File: config.mk
export PLATFORM = asap7
export DESIGN_NAME = iddr_deser
export DESIGN_NICKNAME = d
export VERILOG_FILES = /design/src/rtl/iddr_pkg.sv /design/src/rtl/iddr_deser_lane.sv /design/src/rtl/iddr_deser.sv
export SDC_FILE = /design/constraint.sdc
export NUM_CORES = 1
export LEC_CHECK = 0
export BUFFER_PORTS_ARGS = -buffer_cell BUFx2_ASAP7_75t_R
export CAP_MARGIN = 20
export CORE_MARGIN = 2
export CORE_UTILIZATION = 30
export CORNER = TC
export CTS_BUF_LIST = BUFx16f_ASAP7_75t_R
export DETAILED_ROUTE_END_ITERATION = 6
export PLACE_DENSITY = 0.47
export SLEW_MARGIN = 25
export SYNTH_ARGS = -nofsm -noshare
export SYNTH_HDL_FRONTEND = slang
export SYNTH_SLANG_ARGS = --single-unit
File: constraint.sdc
# times in ps, capacitances in fF
create_clock -name SCLK -period 540 [get_ports SCLK]
set_input_delay 108 -clock SCLK [delete_from_list [all_inputs] [get_ports SCLK]]
set_output_delay 108 -clock SCLK [all_outputs]
set_load 5 [all_outputs]
File: src/rtl/iddr_pkg.sv
// Shared alignment FSM states and lock/settle constants for iddr_deser.
package iddr_pkg;

  typedef enum logic [1:0] {
    IDLE,
    SEARCH,
    SETTLE,
    LOCKED
  } align_state_t;

  localparam int unsigned LOCK_CNT    = 4;
  localparam int unsigned SETTLE_CNT  = 2;
  localparam int unsigned ALIGN_CNT_W = 2;

endpackage

File: src/rtl/iddr_deser_lane.sv
// One deserialiser lane: DDR pair history register and slip-selected word window.
module iddr_deser_lane #(
  parameter int unsigned RATIO  = 2,
  parameter bit          SWAP   = 1'b0,
  parameter int unsigned SLIP_W = 2
) (
  input  logic                clk,
  input  logic                rst,
  input  logic                ce,
  input  logic                da,
  input  logic                db,
  input  logic                load,
  input  logic [SLIP_W-1:0]   slip_pos,
  output logic [2*RATIO-1:0]  word_c,
  output logic [2*RATIO-1:0]  word
);

  localparam int unsigned WORD_W = 2 * RATIO;
  localparam int unsigned HIST_W = 4 * RATIO;

  logic [HIST_W-1:0] hist;
  logic [HIST_W-1:0] hist_next;

  // Newest bits enter at the MSB so the oldest bit of a window lands in its LSB.
  always_comb begin
    hist_next = SWAP ? {da, db, hist[HIST_W-1:2]} : {db, da, hist[HIST_W-1:2]};
    word_c    = WORD_W'(hist_next >> (WORD_W - 32'(slip_pos)));
  end

  always_ff @(posedge clk or posedge rst) begin
    if (rst) begin
      hist <= '0;
      word <= '0;
    end else begin
      if (ce)   hist <= hist_next;
      if (load) word <= word_c;
    end
  end

endmodule

File: src/rtl/iddr_deser.sv
// IDDR output deserialiser with bitslip; optional lane-0 auto alignment
// compiled in with IDDR_DESER_ALIGN_EN.
module iddr_deser
  import iddr_pkg::*;
#(
  parameter int unsigned        WIDTH     = 1,
  parameter int unsigned        RATIO     = 2,
  parameter bit                 SWAP      = 1'b0,
  parameter logic [2*RATIO-1:0] TRAIN_PAT = '0
) (
  input  logic                      SCLK,
  input  logic                      RST,
  input  logic                      CE,
  input  logic [WIDTH-1:0]          DA,
  input  logic [WIDTH-1:0]          DB,
  input  logic                      BITSLIP,
  input  logic                      ALIGN_START,
  output logic [WIDTH*2*RATIO-1:0]  Q,
  output logic                      Q_VALID,
  output logic                      ALIGNED
);

  localparam int unsigned WORD_W = 2 * RATIO;
  localparam int unsigned SLIP_W = $clog2(WORD_W);
  localparam int unsigned PH_W   = $clog2(RATIO);

  logic [PH_W-1:0]              phase;
  logic [SLIP_W-1:0]            slip_pos;
  logic                         load;
  logic                         int_slip;
  logic [WIDTH-1:0][WORD_W-1:0] win_c;
  logic                         unused_win;

  assign load       = CE && (phase == PH_W'(RATIO - 1));
  assign unused_win = ^win_c;

  // Word phase counter, slip position and valid strobe.
  always_ff @(posedge SCLK or posedge RST) begin
    if (RST) begin
      phase    <= '0;
      slip_pos <= '0;
      Q_VALID  <= 1'b0;
    end else begin
      Q_VALID <= load;
      if (CE) begin
        phase <= load ? '0 : phase + PH_W'(1);
        if (BITSLIP || int_slip)
          slip_pos <= (slip_pos == SLIP_W'(WORD_W - 1)) ? '0 : slip_pos + SLIP_W'(1);
      end
    end
  end

  for (genvar n = 0; n < WIDTH; n++) begin : g_lane
    iddr_deser_lane #(
      .RATIO  (RATIO),
      .SWAP   (SWAP),
      .SLIP_W (SLIP_W)
    ) u_lane (
      .clk      (SCLK),
      .rst      (RST),
      .ce       (CE),
      .da       (DA[n]),
      .db       (DB[n]),
      .load     (load),
      .slip_pos (slip_pos),
      .word_c   (win_c[n]),
      .word     (Q[n*WORD_W +: WORD_W])
    );
  end

`ifdef IDDR_DESER_ALIGN_EN
  align_state_t           state;
  align_state_t           state_next;
  logic [ALIGN_CNT_W-1:0] cnt;
  logic [ALIGN_CNT_W-1:0] cnt_next;
  logic                   aligned_next;
  logic                   match_c;

  // Lane 0 is judged on the word being loaded, so a slip lands before the next load.
  assign match_c = (win_c[0] == TRAIN_PAT);

  always_ff @(posedge SCLK or posedge RST) begin
    if (RST) begin
      state   <= IDLE;
      cnt     <= '0;
      ALIGNED <= 1'b0;
    end else if (CE) begin
      state   <= state_next;
      cnt     <= cnt_next;
      ALIGNED <= aligned_next;
    end
  end

  always_comb begin
    state_next = state;
    cnt_next   = cnt;
    if (ALIGN_START) begin
      state_next = SEARCH;
      cnt_next   = '0;
    end else if (load) begin
      case (state)
        SEARCH: begin
          if (!match_c) begin
            state_next = SETTLE;
            cnt_next   = '0;
          end else if (cnt == ALIGN_CNT_W'(LOCK_CNT - 1)) begin
            state_next = LOCKED;
            cnt_next   = '0;
          end else begin
            cnt_next = cnt + ALIGN_CNT_W'(1);
          end
        end
        SETTLE: begin
          if (cnt == ALIGN_CNT_W'(SETTLE_CNT - 1)) begin
            state_next = SEARCH;
            cnt_next   = '0;
          end else begin
            cnt_next = cnt + ALIGN_CNT_W'(1);
          end
        end
        default: ;
      endcase
    end
  end

  always_comb begin
    int_slip     = 1'b0;
    aligned_next = (state_next == LOCKED);
    if (load && !ALIGN_START && (state == SEARCH) && !match_c) int_slip = 1'b1;
  end
`else
  logic unused_align;

  assign ALIGNED      = 1'b0;
  assign int_slip     = 1'b0;
  assign unused_align = ^{ALIGN_START, TRAIN_PAT};
`endif

endmodule

==> results.json, run 1 <==
{
  "fmax_ghz": 4.07,
  "antenna_cells": 0,
  "fin_area_um2": 13.1,
  "rsz0062_at_grt": "false",
  "end_kind": "output port",
  "synth-seq-cells": 13,
  "crit_fanout": 2,
  "wirelength_um": 163,
  "vias": 620,
  "drt_iter0_drc": 3,
  "grt_pass1_vias": 619,
  "io_pins": 13,
  "start_util": 0.325,
  "path_class": "flop to output port",
  "place_area_um2": 12.1,
  "hold_class": "flop to flop",
  "grt_use_total": 0.0224,
  "viasPerCell": 4.66,
  "crit_arrival_ps": 138,
  "hold_violations": 0,
  "fp.coreArea_um2": 30.9,
  "maxCapViolations": 0,
  "fin_skew_ps": 1.18,
  "rrSetupSlack_ps": 303,
  "drive_above_1_share": 0.355,
  "io_buffers": 10,
  "crit_required_ps": 432,
  "synth_cells": 70,
  "yosysSeqAreaShare": 0.491,
  "post_cts_resized": 0,
  "dp_hpwl_um": 127,
  "wl_m2_um": 67,
  "hold_slack_ps": 71.7,
  "setup-tns-final_ps": 0,
  "fillCellCount": 173,
  "cellPowerDensity_nw_per_um2": 11400,
  "grt-ovfl-total": 0,
  "m4_length_um": 17,
  "start_kind": "flop",
  "p_leak_nw": 8.32,
  "clk_latency_ps": 35,
  "layout.nets": 101,
  "hold_buffers": 0,
  "routedWlPerCell_um": 1.23,
  "synth.top_cells.by_area": "DFFASRHQNx1, OA21x2, NAND2x1, OA211x2, INVx1",
  "dr.pass1.iters": 3,
  "grt_pass1_wl_um": 279,
  "min_period_ps": 246,
  "final_cells": 133,
  "die_h_um": 9.79,
  "cts-buffers-inserted": 3,
  "die_x_um": 9.79,
  "peakVddDrop_mv": 5.46,
  "max-slew-margin-rel": 0.654,
  "layout_common_cells": "DFFASRHQNx1, TIEHIx1, INVx1",
  "syn_to_final_growth_pct": 30.5,
  "netlist.area_leader.share": 0.491,
  "cts-root-buf": "BUFx16f",
  "cts_tree": "built",
  "clock-sinks": 13,
  "placement_rows": 20,
  "finalMaxSlewViolations": 0,
  "postCtsSetupRepairBufs": 0,
  "drc": 0,
  "worst_pin_slew_ps": 111,
  "clk_path_buf_depth": 2,
  "netlist_area_um2": 10.0,
  "yosys_warnings": 1,
  "h-tree-depth": 1,
  "clk_pin_slew_ps": 9,
  "outcome": "finished, final reports clean",
  "place_inst": 129,
  "grt_max_degree": 14,
  "ant_nets": 0,
  "setup_viol": 0,
  "gp_congestion": 0.474,
  "syn_avg_cell_area_um2": 0.144,
  "wl_m3_um": 73,
  "fin_crit_sh": 0.455,
  "dieArea_um2": 95.8,
  "synth_cell_types": 20,
  "synth_top_area_cell": "DFFASRHQNx1"
}
-- worst max-delay path, stage by stage, from the launching register on --
cell	delay [ps]
DFFASRHQNx1	62
INVx1	13
BUFx2	28
-- synth_stat cells (all sizes together) --
master,count
AOI21,2
OA21,8
TIELO,1
BUF,3
AO21,3
NAND2,8
AND3,1
INV,12
OA211,5
OR3,2
OR4,2
NOR2,5
XNOR2,2
TIEHI,1
AND2,2
DFFASRHQN,13
-- where the power goes --
| group | internal, mW | switching [mW] |
|---|---|---|
| clock network | 0.0387 | 0.0125 |
| logic | 0.0248 | 0.0247 |
| registers | 0.0398 | 0.00940 |
| total | 0.103 | 0.0466 |
-- flip-flops by register name (all words and copies together) (netlist names) --
name and flops:
g_lane.u_lane.hist 5, g_lane.u_lane.word 4, slip_pos 2, Q_VALID 1, phase 1
-- layer usage --
metal  global-route usage  part of all wire
M2                 0.0462              0.41
M3                 0.0387              0.45
M4                 0.0170              0.10
M5                0.00887             0.025
M6                      0                 0
M7                      0                 0
-- final cells by class --
class | count | area, um^2 | area share
timing repair buffer | 10 | 0.729 | 0.0556
clock buffer | 3 | 0.962 | 0.0734
inverter | 12 | 0.554 | 0.0423
multi-input combinational | 40 | 4.11 | 0.314
sequential | 13 | 4.93 | 0.376
tie | 14 | 0.612 | 0.0467
clock inverter | 1 | 0.0437 | 0.00334
tap | 40 | 1.17 | 0.0890
-- through the flow --
stage	worst slack (ps)	total power [mW]	util
CTS	293	0.151	0.424
floorplan	329	0.0914	-
finish	294	0.150	0.424
detailed placement	297	0.0999	0.392
global placement	297	0.0996	0.392
global route	287	0.155	0.424
-- final timing paths --
| kind | cells past startpoint | endpoint | startpoint |
|---|---|---|---|
| worst max-delay path | 2 | Q[3] | g_lane[0].u_lane.word[3] |
| worst min-delay path | 2 | g_lane[0].u_lane.hist[3] | g_lane[0].u_lane.hist[3] |
| worst max register to register | 4 | g_lane[0].u_lane.word[3] | slip_pos[0] |
| worst min register to register | 2 | g_lane[0].u_lane.hist[3] | g_lane[0].u_lane.hist[3] |
| max in group asynchronous | 2 | slip_pos[1] | RST |
| min in group asynchronous | 2 | g_lane[0].u_lane.word[0] | RST |
-- cells by family (layout without fill, tap and decap cells) --
logic type	after synthesis	after routing	synth area share
and+or+nand+nor	20	20	0.189
AOI/OAI and AO/OA	18	18	0.189
buffers and inverters	15	26	0.0914
DFF	13	13	0.491
other	2	14	0.00871
xor gates and xnor gates	2	2	0.0319
Note: power is estimated with default switching activity, not from simulation.
==> inputs of run 2 (changes only) <==
--- a/config.mk
+++ b/config.mk
@@ -12,7 +12,7 @@
 export CORNER = TC
 export CTS_BUF_LIST = BUFx16f_ASAP7_75t_R
 export DETAILED_ROUTE_END_ITERATION = 6
-export PLACE_DENSITY = 0.47
+export PLACE_DENSITY = 0.48
 export SLEW_MARGIN = 25
 export SYNTH_ARGS = -nofsm -noshare
 export SYNTH_HDL_FRONTEND = slang
==> constraint.sdc (replaced) <==
# times in ps, capacitances in fF
create_clock -name SCLK -period 210 [get_ports SCLK]
set_input_delay 42 -clock SCLK [delete_from_list [all_inputs] [get_ports SCLK]]
set_output_delay 42 -clock SCLK [all_outputs]
set_load 5 [all_outputs]
==> run 2 against run 1 <==
Sequential power up 140%. Flip-flop and latch count unchanged. Via count rose by 2.1%. Largest power group is now combinational logic. Highest routed layer unchanged.
==> results.json, run 2 (synthesis results as in run 1) <==
{
  "outcome": "finished, final reports clean",
  "final_core_util": 0.437,
  "io_pins": 13,
  "dr.pass1.iters": 2,
  "wirelength_um": 173,
  "grt-ovfl-total": 0,
  "hp-start": "BITSLIP",
  "die_h_um": 9.79,
  "combPwrFrac": 0.363,
  "placement_rows": 20,
  "p_leak_nw": 8.84,
  "place_area_um2": 12.5,
  "rrSetupSlack_ps": 9,
  "layout_common_cells": "DFFASRHQNx1, TIEHIx1, INVx1",
  "power.clock.fraction": 0.334,
  "dp_hpwl_um": 139,
  "crit_fanout": 11,
  "fin_skew_ps": 1.16,
  "clk_path_buf_depth": 2,
  "rr_startpoint": "slip_pos[0]",
  "crit_arrival_ps": 229,
  "fin_area_um2": 13.5,
  "power.total_mw": 0.395,
  "reg2regPathDepth": 5,
  "grt_use_total": 0.0231,
  "h-tree-depth": 1,
  "min_period_ps": 201,
  "drt_iter0_drc": 9,
  "fillCellCount": 174,
  "swShare": 0.310,
  "fp.coreArea_um2": 30.9,
  "layout.nets": 105,
  "setup_viol": 0,
  "hold_depth": 3,
  "routedWlPerCell_um": 1.26,
  "p_int_mw": 0.272,
  "max_stage_delay_ps": 63,
  "crit_required_ps": 239,
  "antenna_cells": 0,
  "clk_pin_slew_ps": 9,
  "syn_to_final_growth_pct": 34.5,
  "rsz0062_at_grt": "false",
  "grt_pass1_vias": 585,
  "postCtsSetupRepairBufs": 0,
  "fin_crit_sh": 0.955,
  "cp_slowest_cell": "DFFASRHQNx1",
  "finalMaxSlewViolations": 0,
  "viasPerCell": 4.62,
  "fmax_ghz": 4.99,
  "grt_max_degree": 14,
  "max-slew-margin-rel": 0.650,
  "hold_buffers": 0,
  "reg2reg_to": "g_lane[0].u_lane.word[2]",
  "hold_violations": 0,
  "setup-tns-final_ps": 0,
  "drc": 0,
  "cts_tree": "built",
  "maxCapViolations": 0,
  "crit_path_frequent_cell": "OA21x2",
  "hold_class": "primary input to flop",
  "worst_pin_slew_ps": 112,
  "end_kind": "flop",
  "largestRegisters": "g_lane.u_lane.hist (5), g_lane.u_lane.word (4), slip_pos (2)",
  "hold_end": "slip_pos[0]",
  "clock-sinks": 13,
  "clk_latency_ps": 35,
  "vias": 633,
  "start_util": 0.325,
  "start_kind": "flop",
  "io_buffers": 10,
  "largest_reg_flops": 5,
  "post_cts_resized": 0,
  "p_switching_mw": 0.122,
  "ant_nets": 0,
  "drive_above_1_share": 0.381,
  "die_x_um": 9.79,
  "p_seq_frac": 0.303,
  "cellPowerDensity_nw_per_um2": 29200,
  "grt_pass1_wl_um": 280,
  "dieArea_um2": 95.8,
  "path_class": "flop to flop",
  "cts-buffers-inserted": 3,
  "gp_congestion": 0.477,
  "peakVddDrop_mv": 13.4,
  "cts-root-buf": "BUFx16f",
  "path_cells": "BUFx6f, AND2x2, OA21x2, OR4x1, OA21x2",
  "largest-register": "g_lane.u_lane.hist"
}
[run 2: changes by cell type in the layout (fill, tap and decap cells not counted)]
cell    change
BUFx3       +3
BUFx6f      +1
[run 2: worst max path at each step]
| stage | start | endpoint | slack (ps) | cells after the start |
|---|---|---|---|---|
| global route | slip_pos[0] | g_lane[0].u_lane.word[2] | 4 | 5 |
| global placement | slip_pos[0] | g_lane[0].u_lane.word[2] | 12 | 5 |
| detailed placement | slip_pos[0] | g_lane[0].u_lane.word[2] | 11 | 5 |
| floorplan | slip_pos[1] | g_lane[0].u_lane.word[0] | 14 | 4 |
| CTS | slip_pos[0] | g_lane[0].u_lane.word[2] | 9 | 5 |
| finish | slip_pos[0] | g_lane[0].u_lane.word[2] | 9 | 5 |
[run 2: layout make-up]
cell class / count / area, um^2 / area share
Tie cell: 14 / 0.612 / 0.0453
Tap cell: 40 / 1.17 / 0.0863
Clock inverter: 1 / 0.0437 / 0.00324
Sequential cell: 13 / 4.93 / 0.365
Clock buffer: 3 / 0.962 / 0.0712
Timing Repair Buffer: 14 / 1.14 / 0.0841
Inverter: 12 / 0.554 / 0.0410
Multi-Input combinational cell: 40 / 4.11 / 0.304
[run 2: power groups by stage]
stage,sequential (mW),combinational (mW),clock [mW]
2_1_floorplan,0.122,0.113,0
3_3_place_gp,0.121,0.144,0
3_5_place_dp,0.122,0.145,0
4_1_cts,0.121,0.146,0.133
5_1_grt,0.122,0.152,0.135
6_report,0.120,0.143,0.132
[run 2: layer usage]
layer / track usage / wire [um] / vias up
M1: - / - / 262
M2: 0.0535 / 79 / 344
M3: 0.0381 / 77 / 20
M4: 0.00997 / 10 / 7
M5: 0.0127 / 6 / 0
M6: 0 / 0 / 0
M7: 0 / 0 / -
[run 2: stage by stage]
step           hold WS, ps  cells  worst slack [ps]
2_1_floorplan         47.6     82              14.4
3_3_place_gp          69.4    133              11.9
3_5_place_dp          70.0    133              10.8
4_1_cts               31.8    137              9.15
5_1_grt               32.7    137              3.74
6_report              32.0    137              9.43
[run 2: worst max-delay path, delay by kind of cell (launching register included)]
family                 cells  cell delay [ps]
flip-flops                 1               63
AND/OR/NAND/NOR            2               59
AO/OA/AOI/OAI              2               41
buffers and inverters      1               29
==> inputs of run 3 (changes only) <==
--- a/config.mk
+++ b/config.mk
@@ -12,7 +12,7 @@
 export CORNER = TC
 export CTS_BUF_LIST = BUFx16f_ASAP7_75t_R
 export DETAILED_ROUTE_END_ITERATION = 6
-export PLACE_DENSITY = 0.48
+export PLACE_DENSITY = 0.47
 export SLEW_MARGIN = 25
 export SYNTH_ARGS = -nofsm -noshare
 export SYNTH_HDL_FRONTEND = slang
==> constraint.sdc (replaced) <==
# times in ps, capacitances in fF
create_clock -name SCLK -period 220 [get_ports SCLK]
set_input_delay 44 -clock SCLK [delete_from_list [all_inputs] [get_ports SCLK]]
set_output_delay 44 -clock SCLK [all_outputs]
set_load 5 [all_outputs]
==> run 3 against run 2 <==
Core utilization decreased by 0.47 points. Critical path depth unchanged. Highest routed layer unchanged. Clock power decreased by 4%. Maximum frequency decreased by 1.5%. Global-route usage increased by 0.17 points. Total power decreased by 4.7%. Worst setup slack improved by 7.0 ps. Via count increased by 7.1%. Sequential share of layout area increased by 0.40 points. First-iteration DRC count decreased by 100%. Non-clock buffer count decreased by 1. Combinational power decreased by 6%.
==> results.json, run 3 (synthesis results as in run 1) <==
{
  "hold_buffers": 0,
  "grt-ovfl-total": 0,
  "wirelength_um": 174,
  "syn_to_final_growth_pct": 33.1,
  "io_pins": 13,
  "max-slew-margin-rel": 0.653,
  "gp_congestion": 0.471,
  "rsz0062_at_grt": "false",
  "fin_area_um2": 13.4,
  "cts_tree": "built",
  "maxCapViolations": 0,
  "use_m4": 0.0150,
  "start_kind": "flop",
  "startpoint": "slip_pos[0]",
  "placement_rows": 20,
  "clk_path_buf_depth": 2,
  "end_kind": "flop",
  "path_class": "flop to flop",
  "routedWlPerCell_um": 1.28,
  "drc": 0,
  "fin_crit_sh": 0.925,
  "finalMaxSlewViolations": 0,
  "hold_class": "primary input to flop",
  "antenna_cells": 0,
  "dieArea_um2": 95.8,
  "worst_pin_slew_ps": 111,
  "use_m3": 0.0391,
  "io_buffers": 10,
  "grt_pass1_wl_um": 301,
  "setup_viol": 0,
  "peakVddDrop_mv": 12.5,
  "ant_nets": 0,
  "layout_common_cells": "DFFASRHQNx1, TIEHIx1, INVx1",
  "dp_hpwl_um": 135,
  "largest-register": "g_lane.u_lane.hist",
  "fin_skew_ps": 1.17,
  "layout.nets": 104,
  "largest_reg_flops": 5,
  "setup_ws_ps": 16.4,
  "reg2regPathDepth": 5,
  "clk_pin_slew_ps": 9,
  "h-tree-depth": 1,
  "post_cts_resized": 0,
  "rr_startpoint": "slip_pos[0]",
  "p_leak_nw": 8.64,
  "min_period_ps": 204,
  "cellPowerDensity_nw_per_um2": 28100,
  "grt_max_degree": 14,
  "place_area_um2": 12.4,
  "grtUsagem2": 0.0557,
  "fmax_ghz": 4.91,
  "drt_iter0_drc": 0,
  "vias": 678,
  "cts-buffers-inserted": 3,
  "setup-tns-final_ps": 0,
  "outcome": "finished, final reports clean",
  "rrSetupSlack_ps": 16,
  "clk_latency_ps": 35,
  "crit_required_ps": 249,
  "crit_arrival_ps": 232,
  "cts-root-buf": "BUFx16f",
  "postCtsSetupRepairBufs": 0,
  "clock-sinks": 13,
  "fp.coreArea_um2": 30.9,
  "busiest_layer": "M2",
  "grt_use_total": 0.0248,
  "grt_pass1_vias": 610,
  "preCtsSetupSlack_ps": 16.9,
  "viasPerCell": 4.99,
  "die_x_um": 9.79,
  "die_h_um": 9.79,
  "reg2reg_to": "g_lane[0].u_lane.word[2]",
  "final_core_util": 0.433,
  "hold_violations": 0,
  "dr.pass1.iters": 1,
  "endpoint": "g_lane[0].u_lane.word[2]",
  "final_cells": 136,
  "largestRegisters": "g_lane.u_lane.hist (5), g_lane.u_lane.word (4), slip_pos (2)",
  "crit_fanout": 11,
  "place_inst": 132,
  "drive_above_1_share": 0.375,
  "start_util": 0.325
}
## run 3: changes by cell type in the layout (fill, tap and decap cells not counted), sizes merged
| cell | delta |
|---|---|
| BUF | -1 |
## run 3: worst min path at each step
| stage | startpoint | endpoint | slack [ps] | cells after the start |
|---|---|---|---|---|
| after floorplan | RST | Q_VALID | 50 | 1 |
| after global placement | BITSLIP | slip_pos[0] | 71 | 3 |
| final | BITSLIP | slip_pos[0] | 34 | 3 |
| after global routing | DB | g_lane[0].u_lane.hist[7] | 35 | 2 |
| after CTS | BITSLIP | slip_pos[0] | 34 | 3 |
| after detailed placement | BITSLIP | slip_pos[0] | 72 | 3 |
## run 3: layout make-up
class | instances | area [um^2]
sequential | 13 | 4.93
clock buffer | 3 | 0.962
clock inverter | 1 | 0.0437
multi-input combinational | 40 | 4.11
inverter | 12 | 0.554
tie | 14 | 0.612
fill | 177 | 17.5
tap | 40 | 1.17
timing repair buffer | 13 | 0.991
## run 3: worst max-delay path: stages (launching register included)
cell and delay [ps]:
DFFASRHQNx1 59, BUFx3 34, AND2x2 25, OA21x2 23
OR4x1 38, OA21x2 19
## run 3: power breakdown
part / internal, mW / total, mW / switching [mW]
clock network: 0.0949 / 0.127 / 0.0321
logic: 0.0658 / 0.135 / 0.0691
registers: 0.0977 / 0.114 / 0.0164
total: 0.258 / 0.376 / 0.118
## run 3: layer usage
metal  up-vias  wire length (um)
M1         260                 -
M2         385                78
M3          25                71
M4           8                15
M5           0                 8
M6           0                 0
M7           -                 0
## run 3: stage by stage
step / hold WS, ps / total power, mW
after floorplan: 49.6 / 0.224
after global placement: 71.4 / 0.252
after detailed placement: 72.0 / 0.252
after CTS: 33.6 / 0.379
after global routing: 34.8 / 0.390
final: 33.6 / 0.376
